[src/rtl/damage_pkg.sv]
// Shared types and widths for the damage scheduler and its contact filters.
package damage_pkg;
   typedef enum logic [1:0] {PLAY, INVULN, DYING, OVER} state_t;

   localparam int CNT_W     = 7;
   localparam int TIMER_W   = 8;
   localparam int LIVES_W   = 2;
   localparam int SRC_IDX_W = 3;
endpackage

[src/rtl/damage_scheduler_if.sv]
// Frame sync, hazard contacts and player-damage status exchanged with the scheduler.
interface damage_scheduler_if #(parameter int NUM_SRC = 4);
   import damage_pkg::*;

   logic                 vsync;
   logic [NUM_SRC-1:0]   hazard;
   logic                 restart;
   logic                 player_hurt;
   logic [SRC_IDX_W-1:0] hit_src;
   logic [LIVES_W-1:0]   lives;
   logic                 invulnerable;
   logic                 dying;
   logic                 game_over;

   modport master (output vsync, hazard, restart,
                   input  player_hurt, hit_src, lives, invulnerable, dying, game_over);
   modport slave  (input  vsync, hazard, restart,
                   output player_hurt, hit_src, lives, invulnerable, dying, game_over);
endinterface

[src/rtl/damage_scheduler_contact_filter.sv]
// Per-source contact debouncer: a source is ripe once it has touched the player
// for HIT_TOLERANCE consecutive frame ticks and is still touching.
module contact_filter
   import damage_pkg::*;
#(
   parameter int HIT_TOLERANCE = 60
) (
   input  logic clk,
   input  logic reset_n,
   input  logic tick,
   input  logic hazard_i,
   input  logic clear,
   output logic ripe
);
   localparam logic [CNT_W-1:0] TOL = CNT_W'(HIT_TOLERANCE);

   logic [CNT_W-1:0] cnt;

   assign ripe = tick & hazard_i & (cnt == TOL);

   // Saturates at TOL so a held contact stays ripe on every tick.
   always_ff @(posedge clk or negedge reset_n) begin
      if (!reset_n)      cnt <= '0;
      else if (clear)    cnt <= '0;
      else if (tick) begin
         if (!hazard_i)  cnt <= '0;
         else if (cnt < TOL) cnt <= cnt + 1'b1;
      end
   end
endmodule

[src/rtl/damage_scheduler.sv]
// Arbitrates filtered hazard contacts into hits, owns the lives count and runs
// the invulnerability, dying and game-over/restart sequence on frame ticks.
module damage_scheduler
   import damage_pkg::*;
#(
   parameter int NUM_SRC         = 4,
   parameter int HIT_TOLERANCE   = 60,
   parameter int INVULN_FRAMES   = 90,
   parameter int START_LIVES     = 3,
   parameter int GAMEOVER_FRAMES = 120
) (
   input  logic               clk,
   input  logic               reset_n,
   damage_scheduler_if.slave  bus
);
   localparam logic [LIVES_W-1:0] LIVES_INIT = LIVES_W'(START_LIVES);
   localparam logic [TIMER_W-1:0] T_INVULN   = TIMER_W'(INVULN_FRAMES);
   localparam logic [TIMER_W-1:0] T_DYING    = TIMER_W'(GAMEOVER_FRAMES);
   localparam logic [TIMER_W-1:0] T_ONE      = TIMER_W'(1);

   state_t               state, state_nx;
   logic [TIMER_W-1:0]   timer, timer_nx;
   logic [LIVES_W-1:0]   lives, lives_nx;
   logic [SRC_IDX_W-1:0] hit_src, hit_src_nx, win_idx;
   logic                 hurt_nx, player_hurt, inv_q, dying_q, over_q;
   logic                 vsync_q, tick, hit, clear;
   logic [NUM_SRC-1:0]   ripe;

   assign tick  = bus.vsync & ~vsync_q;
   assign hit   = (state == PLAY) && (|ripe) && (lives != '0);
   assign clear = (state != PLAY) || hit;

   for (genvar g = 0; g < NUM_SRC; g++) begin : g_src
      contact_filter #(.HIT_TOLERANCE(HIT_TOLERANCE)) u_cf (
         .clk      (clk),
         .reset_n  (reset_n),
         .tick     (tick),
         .hazard_i (bus.hazard[g]),
         .clear    (clear),
         .ripe     (ripe[g])
      );
   end

   // Descending scan so the lowest ripe index is the last one written.
   always_comb begin
      win_idx = '0;
      for (int i = NUM_SRC - 1; i >= 0; i--)
         if (ripe[i]) win_idx = SRC_IDX_W'(i);
   end

   always_comb begin
      state_nx   = state;
      timer_nx   = timer;
      lives_nx   = lives;
      hit_src_nx = hit_src;
      hurt_nx    = 1'b0;
      case (state)
         PLAY: if (hit) begin
            hurt_nx    = 1'b1;
            hit_src_nx = win_idx;
            lives_nx   = lives - 1'b1;
            if (lives == LIVES_W'(1)) begin
               state_nx = DYING;
               timer_nx = T_DYING;
            end else begin
               state_nx = INVULN;
               timer_nx = T_INVULN;
            end
         end
         INVULN: if (tick) begin
            timer_nx = timer - 1'b1;
            if (timer <= T_ONE) state_nx = PLAY;
         end
         DYING: if (tick) begin
            timer_nx = timer - 1'b1;
            if (timer <= T_ONE) state_nx = OVER;
         end
         OVER: if (bus.restart) begin
            state_nx = PLAY;
            lives_nx = LIVES_INIT;
            timer_nx = '0;
         end
         default: state_nx = PLAY;
      endcase
   end

   always_ff @(posedge clk or negedge reset_n) begin
      if (!reset_n) begin
         state       <= PLAY;
         timer       <= '0;
         lives       <= LIVES_INIT;
         hit_src     <= '0;
         player_hurt <= 1'b0;
         vsync_q     <= 1'b0;
         inv_q       <= 1'b0;
         dying_q     <= 1'b0;
         over_q      <= 1'b0;
      end else begin
         state       <= state_nx;
         timer       <= timer_nx;
         lives       <= lives_nx;
         hit_src     <= hit_src_nx;
         player_hurt <= hurt_nx;
         vsync_q     <= bus.vsync;
         inv_q       <= (state_nx == INVULN);
         dying_q     <= (state_nx == DYING);
         over_q      <= (state_nx == OVER);
      end
   end

   assign bus.player_hurt  = player_hurt;
   assign bus.hit_src      = hit_src;
   assign bus.lives        = lives;
   assign bus.invulnerable = inv_q;
   assign bus.dying        = dying_q;
   assign bus.game_over    = over_q;
endmodule

[src/flat_wrapper.sv]
// flat-port wrapper written by rule: the top's interface ports become plain ports
module damage_scheduler_flat import damage_pkg::*;
#(
   parameter int NUM_SRC         = 4,
   parameter int HIT_TOLERANCE   = 60,
   parameter int INVULN_FRAMES   = 90,
   parameter int START_LIVES     = 3,
   parameter int GAMEOVER_FRAMES = 120
)
  (clk, reset_n, bus_vsync, bus_hazard, bus_restart, bus_player_hurt, bus_hit_src, bus_lives, bus_invulnerable, bus_dying, bus_game_over);
  damage_scheduler_if #(.NUM_SRC(NUM_SRC)) bus_i ();
  input  logic clk;
  input  logic reset_n;
  input wire logic [$bits(bus_i.vsync)-1:0] bus_vsync;
  input wire logic [$bits(bus_i.hazard)-1:0] bus_hazard;
  input wire logic [$bits(bus_i.restart)-1:0] bus_restart;
  output wire logic [$bits(bus_i.player_hurt)-1:0] bus_player_hurt;
  output wire logic [$bits(bus_i.hit_src)-1:0] bus_hit_src;
  output wire logic [$bits(bus_i.lives)-1:0] bus_lives;
  output wire logic [$bits(bus_i.invulnerable)-1:0] bus_invulnerable;
  output wire logic [$bits(bus_i.dying)-1:0] bus_dying;
  output wire logic [$bits(bus_i.game_over)-1:0] bus_game_over;
  assign bus_i.vsync = bus_vsync;
  assign bus_i.hazard = bus_hazard;
  assign bus_i.restart = bus_restart;
  assign bus_player_hurt = bus_i.player_hurt;
  assign bus_hit_src = bus_i.hit_src;
  assign bus_lives = bus_i.lives;
  assign bus_invulnerable = bus_i.invulnerable;
  assign bus_dying = bus_i.dying;
  assign bus_game_over = bus_i.game_over;
  damage_scheduler #(.NUM_SRC(NUM_SRC), .HIT_TOLERANCE(HIT_TOLERANCE), .INVULN_FRAMES(INVULN_FRAMES), .START_LIVES(START_LIVES), .GAMEOVER_FRAMES(GAMEOVER_FRAMES)) u_core (.clk(clk), .reset_n(reset_n), .bus(bus_i));
endmodule
[config.mk]
export PLATFORM = asap7
export DESIGN_NAME = damage_scheduler_flat
export DESIGN_NICKNAME = d
export VERILOG_FILES = /design/src/rtl/damage_pkg.sv /design/src/rtl/damage_scheduler_if.sv /design/src/rtl/damage_scheduler_contact_filter.sv /design/src/rtl/damage_scheduler.sv /design/src/flat_wrapper.sv
export SDC_FILE = /design/constraint.sdc
export NUM_CORES = 1
export LEC_CHECK = 0
export ABC_AREA = 0
export BUFFER_PORTS_ARGS = -buffer_cell BUFx2_ASAP7_75t_R
export CORE_ASPECT_RATIO = 0.7
export CORE_MARGIN = 1
export CORE_UTILIZATION = 45
export CORNER = TC
export DETAILED_ROUTE_END_ITERATION = 8
export RECOVER_POWER = 25
export SYNTH_ARGS = -nofsm -noshare
export SYNTH_HDL_FRONTEND = slang
export SYNTH_SLANG_ARGS = --single-unit
[constraint.sdc]
# times in ps, capacitances in fF
create_clock -name clk -period 520 [get_ports clk]
set_input_delay 26 -clock clk [delete_from_list [all_inputs] [get_ports clk]]
set_output_delay 26 -clock clk [all_outputs]
set_load 0.5 [all_outputs]
==> results of run 1 <==
-- per-stage QoR --
stage	std cells	hold slack [ps]	setup slack, ps	power, mW
after detailed placement	394	34.2	164	0.199
after global routing	406	0.189	146	0.275
final	406	2.45	157	0.263
after global placement	394	34.1	169	0.200
after floorplan	334	-0.668	185	0.188
after CTS	406	1.15	161	0.265
-- worst register-to-register path: cells and delay by family (launching register included) --
family / cells / stage delay [ps]
compound gates: 4 / 132
simple gates: 2 / 85
flops: 1 / 97
buf+inv: 1 / 33
-- metal layers --
layer | wire length, µm | vias up
M6 | 0 | 0
M1 | - | 1056
M5 | 15 | 0
M4 | 57 | 17
M7 | 0 | -
M2 | 343 | 1558
M3 | 309 | 132
-- final timing paths --
check	to	slack (ps)	depth (start not counted)
max	u_core.timer[4]	157	7
min	u_core.g_src[3].u_cf.cnt[5]	2	1
max reg2reg	u_core.timer[4]	157	7
min reg2reg	u_core.g_src[2].u_cf.cnt[5]	57	1
max in group asynchronous	u_core.bus.lives[1]	416	1
min in group clk	u_core.vsync_q	3	3
-- report_power, final --
| part | total (mW) | switching (mW) | internal, mW | leakage, nW |
|---|---|---|---|---|
| Combinational | 0.0945 | 0.0570 | 0.0375 | 23.2 |
| Clock | 0.0661 | 0.0339 | 0.0322 | 1.14 |
| Sequential | 0.103 | 0.0171 | 0.0856 | 7.17 |
-- layout make-up --
class                   count  area, µm²  share of cell area, %
inverters                  35       1.56                   3.47
flip-flops and latches     47       17.8                   39.6
multi-input cells         191       19.5                   43.4
well taps                  58       1.69                   3.76
tie cells                  48       2.10                   4.66
clock buffers               8      0.933                   2.07
repair buffers             19       1.39                   3.08
-- sequential cells by signal, summed over array words and instances, names as in the netlist --
register and count:
u_core.bus.dying 1, u_core.state 2, u_core.bus.player_hurt 1, u_core.bus.invulnerable 1, u_core.bus.hit_src 2, u_core.bus.lives 2
u_core.g_src.u_cf.cnt 28, u_core.timer 8, u_core.vsync_q 1, u_core.bus.game_over 1
-- layout by cell type, fill, tap and decap left out, types with 5 or more instances in the layout --
cell type / Yosys / routed
OR3x1_ASAP7_75t_R: 9 / 9
AND2x2_ASAP7_75t_R: 11 / 11
INVx1_ASAP7_75t_R: 34 / 34
TIEHIx1_ASAP7_75t_R: 1 / 47
AOI21x1_ASAP7_75t_R: 6 / 6
NOR2x1_ASAP7_75t_R: 15 / 15
OA211x2_ASAP7_75t_R: 11 / 11
AO21x1_ASAP7_75t_R: 29 / 29
OA21x2_ASAP7_75t_R: 15 / 15
AND3x1_ASAP7_75t_R: 12 / 12
AND4x1_ASAP7_75t_R: 7 / 7
XOR2x2_ASAP7_75t_R: 7 / 7
OR2x2_ASAP7_75t_R: 6 / 6
OAI21x1_ASAP7_75t_R: 11 / 11
NAND2x1_ASAP7_75t_R: 25 / 25
OR4x1_ASAP7_75t_R: 5 / 5
DFFASRHQNx1_ASAP7_75t_R: 47 / 47
BUFx2_ASAP7_75t_R: 9 / 20
BUFx4_ASAP7_75t_R: 0 / 5
-- logic make-up after synthesis --
group	count (synthesis)	synth area share, %
compound gates	87	23.3
buf+inv	48	7.09
other cells	2	0.217
flops	47	44.2
simple gates	97	22.4
xor+xnor	7	2.79
==> impl_metrics.yaml, run 1 <==
power_and_ir_drop:
  leakagePower_nw: 31.5
  max-vdd-ir-drop_v: 0.00237
  p_per_area_nw_per_um2: 5850
setup_path:
  critPathLaunch: "u_core.state[1]"
  worst_path_largest_cell_delay_ps: 97
  reg2reg_from: "u_core.state[1]"
  worstSetupEndpointType: "register"
  timing.critical_path.buf_inv: 1
  critical_path.startpoint_type: "register"
  cp.required_ps: 561
  path_cells: "NAND2x2 > OR3x1 > AO21x2 > INVx3 > OA211x2 > AO21x1 > AO221x1"
  cpLargestDelayFamily: "compound AO/OA/AOI/OAI gates"
  slowest_stage: "DFFASRHQNx1_ASAP7_75t_R"
  worst-setup-path-type: "register to register"
  cp_max_fo: 13
  arrival_ps: 404
cts:
  cts.path.max_buffers: 2
  cts_repair_resize_count: 0
  clkLatencyLatePin_ps: 58
  cts.htree.levels: 2
  clk_transition_reported_paths_ps: 26
  hold_buffers: 4
  cts_inserted_buffers: 5
  clock_tree_from_tritoncts: "built"
  cts.root.buffer_cell: "BUFx4_ASAP7_75t_R"
  clock_sink_total: 47
  number_of_post_cts_setup_repair_buffers: 0
grt:
  layer_with_the_highest_usage: "M2"
  globalRouteTotalUtil_pct: 6.97
  grt_first_pass_wirelength_um: 1180
  globalRoutem2Util_pct: 18.6
  global_route.overflow_total: 0
  m4_layer_usage_reported_by_global_route_pct: 2.22
  grt_max_degree: 48
  via_count_of_the_first_global_routing_pass: 2465
  grt_util_m3_pct: 11.8
yosys:
  ys_async_sr_fraction_pct: 100
  syn_inst: 288
  synth_top_cell_by_area: "DFFASRHQNx1_ASAP7_75t_R"
  post_synth_most_frequent_cells: "DFFASRHQNx1_ASAP7_75t_R (47), INVx1_ASAP7_75t_R (34), AO21x1_ASAP7_75t_R (29)"
  synth_most_common_cell: "DFFASRHQNx1_ASAP7_75t_R"
  synth.yosys.warnings: 1
  yosysUniqueCellTypes: 35
  ys_seq_elements: 47
  postSynth.topFlopCell: "DFFASRHQNx1_ASAP7_75t_R"
  syn-mean-instance-area_um2: 0.140
  seq_area_frac_synth_pct: 44.2
  leading_cell_types_by_total_area_after_synthesis: "DFFASRHQNx1_ASAP7_75t_R (44%), AO21x1_ASAP7_75t_R (6.3%), NAND2x1_ASAP7_75t_R (5.4%)"
  syn-cell-area_um2: 40.3
  yosys.area.top_type_share_pct: 44.2
floorplanning:
  dieHeight_um: 9.92
  initial_core_util_pct: 45.8
  die_width_um: 13.3
  fp.dieArea_um2: 132
  top_level_ports: 17
  placement_rows: 29
  core_region_area_um2: 87.9
layout:
  areaGrowthSynthToFinish_pct: 11.7
  insertedDiodeCount: 0
  final_layout_net_count: 355
  final_cell_area_um2: 45.0
  n_fill_cell: 462
  drive_gt1_share_pct: 24.4
  final_core_util_pct: 51.2
drt:
  via_total_after_detailed_routing: 2763
  route.detailed.drc: 0
  drtPass1Iterations: 2
  drt_wl_total_um: 726
  drtAntennaViolNets: 0
  wl_per_instance_um: 1.79
  viasPerCell: 6.81
  drt_first_iter_violations: 38
sta:
  timing.final.setup_violations: 0
  min_period_ps: 363
  min_period_over_period_pct: 69.8
  worst_pin_slew_ps: 227
  grt_setup_unrepaired: "no"
  slew_headroom_pct: 29.2
  slew_viol_final: 0
  final_hold_fails: 0
  tns_ps: 0
  clock.fmax_mhz: 2760
  finalClockSkew_ps: 3.45
place:
  placedInstanceArea_um2: 43.8
  placement.io_buffers: 15
  final_wtd_congestion: 0.532
  detailed_placement_hpwl_um: 517
run:
  maxCapViolCount: 0
outcome:
  run_status: "finished, final reports clean"
hold_path:
  min-delay-path-class: "primary input to async pin"
Power figures use the tool's default switching activity.
==> run 2, diff against run 1 <==
Clock period 520 ps to 340 ps, I/O delays scaled along.
==> run 2 against run 1 <==
  * The flow now finishes with violations (hold timing)
  * First-iteration DRC count rose by 110%
  * Sequential share of layout area decreased by 2.2 points
  * Fmax is 8.9% higher
  * Cell area rose by 5.9%
  * Non-clock buffer count increased by 31
  * Critical path type unchanged
  * Highest routed layer unchanged
==> impl_metrics.yaml, run 2 (synthesized netlist as in run 1, its figures left out) <==
floorplanning:
  core_region_area_um2: 87.9
  die_width_um: 13.3
  initial_core_util_pct: 45.8
  placement_rows: 29
  fp.dieArea_um2: 132
  top_level_ports: 17
  dieHeight_um: 9.92
drt:
  wl_m3_um: 326
  post_route_m2_wirelength_um: 351
  drtPass1Iterations: 3
  wl_per_instance_um: 1.74
  drt_wl_total_um: 760
  drt_first_iter_violations: 79
  route.detailed.drc: 0
  highest-signal-layer: "M5"
  route.m4.wl_um: 67
  drtAntennaViolNets: 0
  viasPerCell: 6.70
  via_total_after_detailed_routing: 2929
cts:
  cts_repair_resize_count: 0
  cts.htree.levels: 2
  cts.path.max_buffers: 2
  cts.root.buffer_cell: "BUFx4_ASAP7_75t_R"
  clkLatencyLatePin_ps: 58
  cts_inserted_buffers: 5
  clock_sink_total: 47
  clock_tree_from_tritoncts: "built"
  clk_transition_reported_paths_ps: 27
sta:
  final_hold_fails: 1
  min_period_over_period_pct: 98.0
  tns_ps: 0
  timing.final.setup_violations: 0
  clock.fmax_mhz: 3000
  finalClockSkew_ps: 4.22
  min_period_ps: 333
  slew_headroom_pct: 68.6
  worst_pin_slew_ps: 101
  grt_setup_unrepaired: "no"
  slew_viol_final: 0
  holdWs_ps: -0.508
  final_setup_margin_ps: 6.80
outcome:
  run_status: "finished with violations"
  violations_in_the_final_reports: "hold timing"
power_and_ir_drop:
  leakagePower_nw: 36.8
  design_power_total_mw: 0.418
  p_per_area_nw_per_um2: 8760
  max-vdd-ir-drop_v: 0.00528
setup_path:
  cpLargestDelayFamily: "compound AO/OA/AOI/OAI gates"
  cp.required_ps: 383
  arrival_ps: 376
  worst_path_largest_cell_delay_ps: 71
  critical_path.startpoint_type: "register"
  path_cells: "OR4x1 > OA33x2 > AO21x2 > INVx3 > BUFx3 > AO21x1 > AND2x2"
  reg2reg_from: "u_core.g_src[1].u_cf.cnt[5]"
  critPathLaunch: "u_core.g_src[1].u_cf.cnt[5]"
  worst-setup-path-type: "register to register"
  worstSetupEndpointType: "register"
  cp_max_fo: 9
  timing.critical_path.buf_inv: 2
  slowest_stage: "DFFASRHQNx1_ASAP7_75t_R"
layout:
  top_regs: "u_core.g_src.u_cf.cnt x28, u_core.timer x8"
  final_core_util_pct: 54.2
  areaGrowthSynthToFinish_pct: 18.3
  insertedDiodeCount: 0
  largest_register: "u_core.g_src.u_cf.cnt"
  n_fill_cell: 484
  number_of_flip_flops_under_the_largest_register_name: 28
  layout_common_cells: "DFFASRHQNx1_ASAP7_75t_R (47), TIEHIx1_ASAP7_75t_R (47), INVx1_ASAP7_75t_R (34)"
  drive_gt1_share_pct: 30.6
  final_layout_net_count: 386
grt:
  globalRouteTotalUtil_pct: 7.39
  grt_first_pass_wirelength_um: 1250
  grt_max_degree: 23
  global_route.overflow_total: 0
  via_count_of_the_first_global_routing_pass: 2570
run:
  maxCapViolCount: 0
place:
  final_wtd_congestion: 0.569
  detailed_placement_hpwl_um: 562
  placement.io_buffers: 15
  post-place-ws_ps: 9.48
hold_path:
  min-delay-path-class: "primary input to async pin"
[run 2: path summary, 6_finish.rpt]
path	end	slack (ps)	depth (start not counted)
hold reg to reg	u_core.g_src[2].u_cf.cnt[5]	59	1
setup reg to reg	u_core.bus.invulnerable	7	7
max in group asynchronous	u_core.timer[1]	254	4
hold / removal	u_core.bus.game_over	-0.5	3
min in group clk	u_core.g_src[0].u_cf.cnt[0]	4	4
setup / recovery	u_core.bus.invulnerable	7	7
[run 2: through the flow]
stage	cell area [µm²]	instances
CTS	47.6	436
floorplan	42.3	334
finish	47.7	437
detailed placement	46.0	419
global placement	46.0	419
global route	47.7	437
[run 2: what timing repair did]
| item | CTS | global route |
|---|---|---|
| endpoints found under the setup margin | 0 | 2 |
| hold buffers | 9 | 0 |
| hold endpoints to repair | 37 | 0 |
| setup buffers | 0 | 1 |
[run 2: worst min-delay path, cell delays in order]
cell and delay, ps:
BUFx2_ASAP7_75t_R 13, BUFx2_ASAP7_75t_R 16, BUFx2_ASAP7_75t_R 45
[run 2: area by class of cell]
class,count,area [µm²],share of cell area (%)
multi-input combinational,191,19.5,41.0
sequential,47,17.8,37.4
timing repair buffer,50,4.01,8.41
tie,48,2.10,4.41
tap,58,1.69,3.55
inverter,35,1.56,3.27
clock buffer,7,0.889,1.87
clock inverter,1,0.0729,0.153
[run 2: report_power, final]
part	switching [mW]	internal, mW	leakage, nW
registers	0.0191	0.131	7.17
logic	0.0974	0.0669	28.4
clock network	0.0535	0.0500	1.22
[run 2: metal layers]
metal	GRT usage (%)	vias to the layer above
M7	0	-
M6	0	0
M5	1.66	0
M4	2.22	20
M3	12.4	153
M2	20.2	1638
M1	-	1118
==> run 3, diff against run 2 <==
Settings changed: RECOVER_POWER 25 to unset.
==> run 3 against run 2 <==
  * The run still ends with hold timing unresolved
  * Hold slack improved by 0.12 ps
  * Cell count unchanged
  * Largest cell class unchanged
  * Critical endpoint unchanged
  * Via count stayed put
  * Register-to-register slack about the same
  * Critical path type unchanged
  * Fmax unchanged
==> impl_metrics.yaml, run 3 (synthesized netlist as in run 1, its figures left out) <==
outcome:
  run_status: "finished with violations"
  violations_in_the_final_reports: "hold timing"
sta:
  slew_headroom_pct: 68.4
  slew_viol_final: 0
  holdWs_ps: -0.387
  min_period_ps: 333
  finalClockSkew_ps: 4.22
  final_hold_fails: 1
  timing.final.setup_violations: 0
  worst_pin_slew_ps: 101
  clock.fmax_mhz: 3000
  grt_setup_unrepaired: "no"
  final_setup_margin_ps: 6.80
  tns_ps: 0
  min_period_over_period_pct: 98.0
layout:
  final_cell_area_um2: 47.7
  final_core_util_pct: 54.2
  final_layout_net_count: 386
  drive_gt1_share_pct: 30.6
  n_fill_cell: 483
  register_area_um2: 17.8
  largest_register: "u_core.g_src.u_cf.cnt"
  number_of_flip_flops_under_the_largest_register_name: 28
  insertedDiodeCount: 0
  layout_common_cells: "DFFASRHQNx1_ASAP7_75t_R (47), TIEHIx1_ASAP7_75t_R (47), INVx1_ASAP7_75t_R (34)"
  multi_input_area_um2: 19.5
  areaGrowthSynthToFinish_pct: 18.3
  top_regs: "u_core.g_src.u_cf.cnt x28, u_core.timer x8"
place:
  placement.io_buffers: 15
  final_wtd_congestion: 0.569
  placedInstanceArea_um2: 46.0
  detailed_placement_hpwl_um: 562
  post-place-ws_ps: 9.48
drt:
  drt_first_iter_violations: 79
  highest-signal-layer: "M5"
  route.m4.wl_um: 67
  wl_m3_um: 326
  wl_per_instance_um: 1.74
  post_route_m2_wirelength_um: 351
  via_total_after_detailed_routing: 2929
  drt_wl_total_um: 760
  drtAntennaViolNets: 0
  viasPerCell: 6.70
  route.detailed.drc: 0
  drtPass1Iterations: 3
setup_path:
  worstRegToRegCells: 7
  cp_max_fo: 9
  worst-setup-path-type: "register to register"
  critical_path.startpoint_type: "register"
  worstSetupEndpointType: "register"
  arrival_ps: 376
  cp.required_ps: 383
hold_path:
  min-delay-path-class: "primary input to async pin"
floorplanning:
  core_region_area_um2: 87.9
  fp.dieArea_um2: 132
  placement_rows: 29
  initial_core_util_pct: 45.8
  die_width_um: 13.3
  dieHeight_um: 9.92
  top_level_ports: 17
cts:
  cts.htree.levels: 2
  cts.root.buffer_cell: "BUFx4_ASAP7_75t_R"
  cts_inserted_buffers: 5
  clk_transition_reported_paths_ps: 27
  cts.path.max_buffers: 2
  clkLatencyLatePin_ps: 58
  clock_tree_from_tritoncts: "built"
  clock_sink_total: 47
power_and_ir_drop:
  max-vdd-ir-drop_v: 0.00528
  intPower_mw: 0.248
  leakagePower_nw: 36.8
  netSwitchingPower_mw: 0.170
  switching_part_of_the_total_pct: 40.7
  p_per_area_nw_per_um2: 8760
  register_share_of_total_power_pct: 35.9
  clockPowerShare_pct: 24.8
  power.combinational.fraction_pct: 39.3
grt:
  grt_max_degree: 23
  grt_first_pass_wirelength_um: 1250
  globalRouteTotalUtil_pct: 7.39
  via_count_of_the_first_global_routing_pass: 2570
  global_route.overflow_total: 0
run:
  maxCapViolCount: 0
[run 3: cell types whose count changed in the layout (fill, tap and decap cells not counted)]
cell	delta
BUFx2_ASAP7_75t_R	-1
BUFx3_ASAP7_75t_R	+1
[run 3: final timing paths]
kind / slack (ps) / from / endpoint
max: 7 / u_core.g_src[1].u_cf.cnt[5] / u_core.bus.invulnerable
min: -0.4 / reset_n / u_core.bus.game_over
max reg2reg: 7 / u_core.g_src[1].u_cf.cnt[5] / u_core.bus.invulnerable
min reg2reg: 59 / u_core.g_src[2].u_cf.cnt[5] / u_core.g_src[2].u_cf.cnt[5]
max in group asynchronous: 262 / reset_n / u_core.timer[5]
min in group clk: 4 / bus_hazard[0] / u_core.g_src[0].u_cf.cnt[0]
[run 3: layout make-up]
class,instances,area share [%]
well taps,58,3.55
multi-input cells,191,40.9
clock inverters,1,0.153
tie cells,48,4.40
repair buffers,50,8.44
clock buffers,7,1.87
inverters,35,3.27
flip-flops and latches,47,37.4
[run 3: power by group through the flow]
stage / combinational (mW) / clock [mW] / sequential [mW]
CTS: 0.165 / 0.106 / 0.150
finish: 0.164 / 0.104 / 0.150
global placement: 0.162 / 0 / 0.153
global route: 0.174 / 0.110 / 0.152
detailed placement: 0.163 / 0 / 0.154
floorplan: 0.139 / 0 / 0.149
[run 3: repair_timing]
action	CTS	global route
endpoints found under the setup margin	0	2
hold buffers	9	0
hold endpoints to repair	37	0
setup buffers	0	1
resized for setup	0	0
[run 3: layer usage]
| metal | up-vias | global-route usage (%) |
|---|---|---|
| M3 | 153 | 12.4 |
| M7 | - | 0 |
| M4 | 20 | 2.22 |
| M1 | 1118 | - |
| M6 | 0 | 0 |
| M2 | 1638 | 20.2 |
| M5 | 0 | 1.66 |
[run 3: stage by stage]
stage	std cells	total power, mW
after floorplan	334	0.288
after global placement	419	0.316
after detailed placement	419	0.316
after CTS	436	0.420
after global routing	437	0.435
final	437	0.418
[run 3: critical path, stage by stage, from the launching register on]
cell and delay, ps:
DFFASRHQNx1_ASAP7_75t_R 71, OR4x1_ASAP7_75t_R 51, OA33x2_ASAP7_75t_R 47, AO21x2_ASAP7_75t_R 44, INVx3_ASAP7_75t_R 24, BUFx3_ASAP7_75t_R 25
AO21x1_ASAP7_75t_R 28, AND2x2_ASAP7_75t_R 24
